$ cat src/rtl/coax_txrx_sequencer_if.sv
// Control/datapath bundle for coax_txrx_sequencer; slave = sequencer, master = its environment.
// Stats signals exist only when COAX_SEQ_STATS_EN is defined.
interface coax_txrx_sequencer_if;
   logic       cmd_strobe;
   logic       cmd_expect_rsp;
   logic       cmd_abort;
   logic       busy;
   logic       done;
   logic [1:0] result;
   logic       tx_enable;
   logic       tx_active;
   logic       tx_empty;
   logic       rx_enable;
   logic       rx_reset;
   logic       rx_active;
   logic       rx_error;
`ifdef COAX_SEQ_STATS_EN
   logic        stat_clear;
   logic [15:0] stat_xact;
   logic [7:0]  stat_timeout;
   logic [7:0]  stat_error;
`endif

   modport slave (
      input  cmd_strobe, cmd_expect_rsp, cmd_abort, tx_active, tx_empty, rx_active, rx_error,
`ifdef COAX_SEQ_STATS_EN
      input  stat_clear,
      output stat_xact, stat_timeout, stat_error,
`endif
      output busy, done, result, tx_enable, rx_enable, rx_reset
   );

   modport master (
      output cmd_strobe, cmd_expect_rsp, cmd_abort, tx_active, tx_empty, rx_active, rx_error,
`ifdef COAX_SEQ_STATS_EN
      output stat_clear,
      input  stat_xact, stat_timeout, stat_error,
`endif
      input  busy, done, result, tx_enable, rx_enable, rx_reset
   );
endinterface

$ cat src/rtl/coax_txrx_sequencer.sv
// Half-duplex coax transaction sequencer: TX release, line-turnaround guard, RX response wait.
// All outputs registered (one clock after the deciding input); COAX_SEQ_STATS_EN adds saturating counters.
module coax_txrx_sequencer #(
   parameter int TX_START_TIMEOUT = 64,
   parameter int GUARD_CLOCKS     = 16,
   parameter int RESPONSE_TIMEOUT = 217
) (
   input  logic                  clk_i,
   input  logic                  rst_n_i,
   coax_txrx_sequencer_if.slave  bus
);

   localparam int MAX_AB = (TX_START_TIMEOUT > GUARD_CLOCKS) ? TX_START_TIMEOUT : GUARD_CLOCKS;
   localparam int MAX_P  = (MAX_AB > RESPONSE_TIMEOUT) ? MAX_AB : RESPONSE_TIMEOUT;
   localparam int CW     = $clog2(MAX_P + 1);

   localparam logic [1:0] RES_OK      = 2'b00;
   localparam logic [1:0] RES_TIMEOUT = 2'b01;
   localparam logic [1:0] RES_RX_ERR  = 2'b10;
   localparam logic [1:0] RES_TX_FLT  = 2'b11;

   typedef enum logic [2:0] {
      S_IDLE, S_TX_START, S_TX, S_GUARD, S_RX_WAIT, S_RX, S_DONE
   } state_e;

   state_e          state_q, state_d;
   logic [CW-1:0]   cnt_q, cnt_d, cnt_inc;
   logic            expect_q, expect_d;
   logic [1:0]      result_q, result_d;
   logic            busy_q, busy_d;
   logic            done_q, done_d;
   logic            tx_en_q, tx_en_d;
   logic            rx_en_q, rx_en_d;
   logic            rx_rst_q, rx_rst_d;

   assign cnt_inc = cnt_q + 1'b1;

   always_ff @(posedge clk_i or negedge rst_n_i) begin
      if (!rst_n_i) begin
         state_q  <= S_IDLE;
         cnt_q    <= '0;
         expect_q <= 1'b0;
         result_q <= RES_OK;
         busy_q   <= 1'b0;
         done_q   <= 1'b0;
         tx_en_q  <= 1'b0;
         rx_en_q  <= 1'b0;
         rx_rst_q <= 1'b0;
      end else begin
         state_q  <= state_d;
         cnt_q    <= cnt_d;
         expect_q <= expect_d;
         result_q <= result_d;
         busy_q   <= busy_d;
         done_q   <= done_d;
         tx_en_q  <= tx_en_d;
         rx_en_q  <= rx_en_d;
         rx_rst_q <= rx_rst_d;
      end
   end

   always_comb begin
      state_d  = state_q;
      cnt_d    = '0;
      expect_d = expect_q;
      result_d = result_q;
      unique case (state_q)
         S_IDLE: begin
            if (bus.cmd_strobe && !bus.cmd_abort) begin
               state_d  = S_TX_START;
               expect_d = bus.cmd_expect_rsp;
            end
         end
         S_TX_START: begin
            cnt_d = cnt_inc;
            if (bus.tx_active) begin
               state_d = S_TX;
            end else if (cnt_inc == CW'(TX_START_TIMEOUT)) begin
               state_d  = S_DONE;
               result_d = bus.tx_empty ? RES_OK : RES_TX_FLT;
            end
         end
         S_TX: begin
            if (!bus.tx_active) begin
               if (expect_q) begin
                  state_d = S_GUARD;
               end else begin
                  state_d  = S_DONE;
                  result_d = RES_OK;
               end
            end
         end
         S_GUARD: begin
            cnt_d = cnt_inc;
            if (cnt_inc == CW'(GUARD_CLOCKS)) state_d = S_RX_WAIT;
         end
         S_RX_WAIT: begin
            cnt_d = cnt_inc;
            // Activity is checked before expiry so a response landing on the last clock is kept.
            if (bus.rx_error) begin
               state_d  = S_DONE;
               result_d = RES_RX_ERR;
            end else if (bus.rx_active) begin
               state_d = S_RX;
            end else if (cnt_inc == CW'(RESPONSE_TIMEOUT)) begin
               state_d  = S_DONE;
               result_d = RES_TIMEOUT;
            end
         end
         S_RX: begin
            if (bus.rx_error) begin
               state_d  = S_DONE;
               result_d = RES_RX_ERR;
            end else if (!bus.rx_active) begin
               state_d  = S_DONE;
               result_d = RES_OK;
            end
         end
         S_DONE:  state_d = S_IDLE;
         default: state_d = S_IDLE;
      endcase

      if (state_q != S_IDLE && bus.cmd_abort) begin
         state_d  = S_IDLE;
         result_d = result_q;
      end
      if (state_d != state_q) cnt_d = '0;
   end

   // Outputs are decoded from the next state so they appear registered, aligned with the state.
   always_comb begin
      busy_d   = (state_d == S_TX_START) || (state_d == S_TX) || (state_d == S_GUARD) ||
                 (state_d == S_RX_WAIT) || (state_d == S_RX);
      done_d   = (state_d == S_DONE);
      tx_en_d  = (state_d == S_TX_START) || (state_d == S_TX);
      rx_en_d  = (state_d == S_RX_WAIT) || (state_d == S_RX);
      rx_rst_d = (state_q == S_IDLE) && (state_d == S_TX_START);
   end

   assign bus.busy      = busy_q;
   assign bus.done      = done_q;
   assign bus.result    = result_q;
   assign bus.tx_enable = tx_en_q;
   assign bus.rx_enable = rx_en_q;
   assign bus.rx_reset  = rx_rst_q;

`ifdef COAX_SEQ_STATS_EN
   logic [15:0] stat_xact_q;
   logic [7:0]  stat_to_q, stat_err_q;

   always_ff @(posedge clk_i or negedge rst_n_i) begin
      if (!rst_n_i) begin
         stat_xact_q <= '0;
         stat_to_q   <= '0;
         stat_err_q  <= '0;
      end else if (bus.stat_clear) begin
         stat_xact_q <= '0;
         stat_to_q   <= '0;
         stat_err_q  <= '0;
      end else if (state_d == S_DONE) begin
         if (stat_xact_q != '1) stat_xact_q <= stat_xact_q + 1'b1;
         if (result_d == RES_TIMEOUT && stat_to_q != '1) stat_to_q <= stat_to_q + 1'b1;
         if (result_d[1] && stat_err_q != '1) stat_err_q <= stat_err_q + 1'b1;
      end
   end

   assign bus.stat_xact    = stat_xact_q;
   assign bus.stat_timeout = stat_to_q;
   assign bus.stat_error   = stat_err_q;
`endif

endmodule

$ cat src/flat_wrapper.sv
// flat-port wrapper written by rule: the top's interface ports become plain ports
module coax_txrx_sequencer_flat 
#(
   parameter int TX_START_TIMEOUT = 64,
   parameter int GUARD_CLOCKS     = 16,
   parameter int RESPONSE_TIMEOUT = 217
)
  (clk_i, rst_n_i, bus_cmd_strobe, bus_cmd_expect_rsp, bus_cmd_abort, bus_tx_active, bus_tx_empty, bus_rx_active, bus_rx_error, bus_busy, bus_done, bus_result, bus_tx_enable, bus_rx_enable, bus_rx_reset);
  coax_txrx_sequencer_if bus_i ();
  input  logic clk_i;
  input  logic rst_n_i;
  input wire logic [$bits(bus_i.cmd_strobe)-1:0] bus_cmd_strobe;
  input wire logic [$bits(bus_i.cmd_expect_rsp)-1:0] bus_cmd_expect_rsp;
  input wire logic [$bits(bus_i.cmd_abort)-1:0] bus_cmd_abort;
  input wire logic [$bits(bus_i.tx_active)-1:0] bus_tx_active;
  input wire logic [$bits(bus_i.tx_empty)-1:0] bus_tx_empty;
  input wire logic [$bits(bus_i.rx_active)-1:0] bus_rx_active;
  input wire logic [$bits(bus_i.rx_error)-1:0] bus_rx_error;
  output wire logic [$bits(bus_i.busy)-1:0] bus_busy;
  output wire logic [$bits(bus_i.done)-1:0] bus_done;
  output wire logic [$bits(bus_i.result)-1:0] bus_result;
  output wire logic [$bits(bus_i.tx_enable)-1:0] bus_tx_enable;
  output wire logic [$bits(bus_i.rx_enable)-1:0] bus_rx_enable;
  output wire logic [$bits(bus_i.rx_reset)-1:0] bus_rx_reset;
  assign bus_i.cmd_strobe = bus_cmd_strobe;
  assign bus_i.cmd_expect_rsp = bus_cmd_expect_rsp;
  assign bus_i.cmd_abort = bus_cmd_abort;
  assign bus_i.tx_active = bus_tx_active;
  assign bus_i.tx_empty = bus_tx_empty;
  assign bus_i.rx_active = bus_rx_active;
  assign bus_i.rx_error = bus_rx_error;
  assign bus_busy = bus_i.busy;
  assign bus_done = bus_i.done;
  assign bus_result = bus_i.result;
  assign bus_tx_enable = bus_i.tx_enable;
  assign bus_rx_enable = bus_i.rx_enable;
  assign bus_rx_reset = bus_i.rx_reset;
  coax_txrx_sequencer #(.TX_START_TIMEOUT(TX_START_TIMEOUT), .GUARD_CLOCKS(GUARD_CLOCKS), .RESPONSE_TIMEOUT(RESPONSE_TIMEOUT)) u_core (.clk_i(clk_i), .rst_n_i(rst_n_i), .bus(bus_i));
endmodule
$ cat config.mk
export PLATFORM = ihp-sg13g2
export DESIGN_NAME = coax_txrx_sequencer_flat
export DESIGN_NICKNAME = d
export VERILOG_FILES = /design/src/rtl/coax_txrx_sequencer_if.sv /design/src/rtl/coax_txrx_sequencer.sv /design/src/flat_wrapper.sv
export SDC_FILE = /design/constraint.sdc
export NUM_CORES = 1
export LEC_CHECK = 0
export ABC_AREA = 1
export BUFFER_PORTS_ARGS = -buffer_cell sg13g2_buf_2
export CAP_MARGIN = 10
export CORE_UTILIZATION = 50
export DETAILED_ROUTE_END_ITERATION = 16
export HOLD_SLACK_MARGIN = 0.05
export PLACE_DENSITY = 0.72
export SETUP_SLACK_MARGIN = 0.15
export SYNTH_ARGS = -nofsm -noshare
export SYNTH_HDL_FRONTEND = slang
export SYNTH_SLANG_ARGS = --single-unit
$ cat constraint.sdc
create_clock -name clk_i -period 1.3 [get_ports clk_i]
set_clock_uncertainty 0.2 [all_clocks]
set_input_delay 0.26 -clock clk_i [delete_from_list [all_inputs] [get_ports clk_i]]
set_output_delay 0.26 -clock clk_i [all_outputs]
set_load 0.01 [all_outputs]
==> impl_results.md <==
* Worst hold path startpoint: u_core.bus.result[1]
* GPL Wtd Cong at 0.4486
* Synthesized area at 2034 sq um
* Vias per cell at ~5.2
* Top-Level Pins at 16
* Setup ws final at -226.5 ps
* CTS sink cnt at 19
* Max transition margin at 0.9260
* Fmax at 655.1 MHz
* DR pass1 iterations at 4
* CTS tree: done
* DRT antenna net count at 0
* Max-Cap Viols at 0
* Die width at 98.78 um
* Port buffer count at 15
* Failing checks: negative setup slack
* Worst r2r dst: u_core.bus.busy
* Setup tns final at -2845 ps
* WL Metal4 at between 400 and 500 um
* Arr. time, crit path at roughly 1400 ps
* Drt wl/cell at 18.28 um
* Longest Clk Path Bufs at 2
* Crit end category: flop
* Fin crit period at between 1500 and 2000 ps
* Worst min path class: flop to flop
* Crit-path cells: nand2_2 > nor3_2 > buf_2 > nand2_2 > nor2_2 > nor2_2 > nand2_1 > nand2_2 > buf_1 > buf_2 > buf_2 > o21ai_1 > nand2b_1
* Final Cycle Share at 1.174
* Pre-CTS WS at -268.3 ps
* Worst VDD drop at about 8000 uV
* Net count after synthesis at 160
* Root buf cell: buf_2
* Cells on worst reg2reg path at 13
* Initial antenna violation count at 0
* Drt first-iter violations at 153
* Unique masters post-synth at 19
* Synth Register Bits at 19
* Nets at approximately 260
* Share of cells above drive strength 1 at 0.2941
* Skew-Pair Late Insertion Delay at 210 ps
* # H-tree levels at 2
* CTS clk-pin slew, worst paths at 60 ps
* Detailed-route DRC error count at 0
* First-pass GRT wire length at 7012 um
* YS warnings at 1
* Synth area leader: dfrbpq_1
* Critical-path top delay cell: dfrbpq_2
* Vias in the first global route at 1,251
* Area grow syn2layout at 46.30%
* Design area at between 2000 and 3000 sq um
* Via count at 1,332
* N_taps at 0
* Final setup vio count at 16
* Core ar. at between 3000 and 4000 sq um
* DR WL Metal3 at 1843 um
* Leakage at slightly above 70 nW
* Number of diodes at 0
* Slack of the worst reg-to-reg path at -230 ps
* Largest net degree at the start of global routing at 9
* Metal2 wire length at approximately 2300 um
* Status: finished, violations left
* Total Power at ~2.2 mW
* Gr usage total at 0.06911
* Share of Yosys cell area claimed by the top area cell type at 0.4576
* WS Path Type: flop to flop
* Final slew viol count at 0
* Average footprint of a synthesized cell at 13.47 sq um
* Max incr delay on CP at ~200 ps
* Hold path depth at 2
* Pwr/cell area at 732.3 nW/um^2
* CTS Buf Count at 5
* Worst hold slack at 89.71 ps
* Worst EP required at ~1200 ps
* Worst R2R Start: u_core.cnt_q[0]
* Fin. Hold Viols at 0
* Register area share after synthesis at 0.4576
* Initial core utilization at 0.5308
* Hold-critical path endpoint: u_core.bus.result[1]
* Crit-path max FO at 3
* Site Rows at 16
* Grt total ovfl at 0
* Pins over their fanout limit at 0
* Top post-synthesis cells by area: dfrbpq_1 46%, nand2_1 12%, nor2_1 6.1%
* Cells after synthesis at between 150 and 200
* Post-DP HPWL at about 3200 um
* RSZ-0062 raised after global routing: yes
* Total die area at 9757 sq um
* Chip height at 98.78 um
* Drt total wl at roughly 4700 um
* Slew @ Worst Pin at 185.5 ps
* Crit path launch type: flop
* Cell Area, Placed at 2631 sq um
worst max path at each step:
stage,start,to,slack (ps),depth (start not counted)
final,u_core.cnt_q[0],u_core.bus.busy,-230,13
after global routing,u_core.cnt_q[0],u_core.bus.busy,-360,13
after detailed placement,bus_tx_active,u_core.cnt_q[6],-270,10
after global placement,bus_tx_active,u_core.cnt_q[4],-220,10
after CTS,u_core.cnt_q[1],u_core.cnt_q[4],-210,11
after floorplan,u_core.cnt_q[2],u_core.cnt_q[4],-20,10
stage by stage:
step,cells,utilization
finish,255,0.7765
global route,255,0.7765
CTS,254,0.7571
detailed placement,229,0.6866
global placement,229,0.6866
floorplan,151,-
per-layer routing:
metal	GRT usage	up-vias	share of wire
Metal3	0.09973	75	0.40
Metal4	0	0	0.11
Metal5	0	-	0
Metal2	0.1879	560	0.50
Metal1	-	697	-
critical path: cells and delay by family, from the launching register on:
kind,cells,cell delay [ps]
AO/OA/AOI/OAI,1,60
flip-flops,1,200
AND/OR/NAND/NOR,8,570
buffers and inverters,4,370
report_power, final:
group	total [mW]	switching, mW	internal, mW
Clock	0.234	0.138	0.0960
Combinational	0.894	0.498	0.396
Sequential	1.05	0.0547	0.997
Total	2.18	0.690	1.49
flip-flops by register name (all words and copies together), names as in the netlist:
| register | cells |
|---|---|
| u_core.bus.tx_enable | 1 |
| u_core.bus.rx_reset | 1 |
| u_core.cnt_q | 8 |
| u_core.bus.result | 2 |
| u_core.bus.busy | 1 |
| u_core.expect_q | 1 |
| u_core.bus.rx_enable | 1 |
| u_core.bus.done | 1 |
| u_core.state_q | 3 |
timing repair:
item,4_1_cts,5_1_grt
cloned,0,0
pin swaps,11,9
setup buffers,16,1
hold endpoints to repair,1,0
resized for setup,18,19
hold buffers,1,0
endpoints found under the setup margin,17,17
cell families after synthesis:
family	after synthesis	synth area share
AO/OA/AOI/OAI	14	0.06244
XOR/XNOR	5	0.03568
buffers and inverters	22	0.06958
flip-flops	19	0.4576
AND/OR/NAND/NOR	91	0.3747
Yosys cell counts:
cell,count
a21oi_1,8
and2_1,3
buf_8,1
dfrbpq_1,19
inv_1,19
inv_2,2
nand2_1,35
nand2_2,3
nand2b_1,2
nand3_1,10
nand3b_1,1
nand4_1,3
nor2_1,17
nor2_2,1
nor2b_1,10
nor3_1,4
nor3_2,2
o21ai_1,6
xnor2_1,5
layout by cell type, fill, tap and decap left out, types with 2 or more instances in the layout:
master / instances
buf_1: 69
nand2_1: 25
a21oi_2: 3
nand3_1: 10
and2_1: 3
nand4_1: 3
nor2_1: 8
nor2b_1: 10
inv_1: 18
nor3_2: 4
xnor2_1: 5
o21ai_1: 6
nor3_1: 2
inv_2: 4
buf_2: 33
dfrbpq_1: 13
a21oi_1: 5
nand2_2: 13
dfrbpq_2: 6
nor2_2: 10
layout make-up:
cell class	count	area (sq um)
Fill cell	178	856.4
Inverter	21	121.6
Clock buffer	7	59.88
Clock inverter	1	5.443
Sequential cell	19	941.7
Timing Repair Buffer	97	780.2
Multi-Input combinational cell	110	1067
No activity file was read; power rests on OpenSTA's default activity.
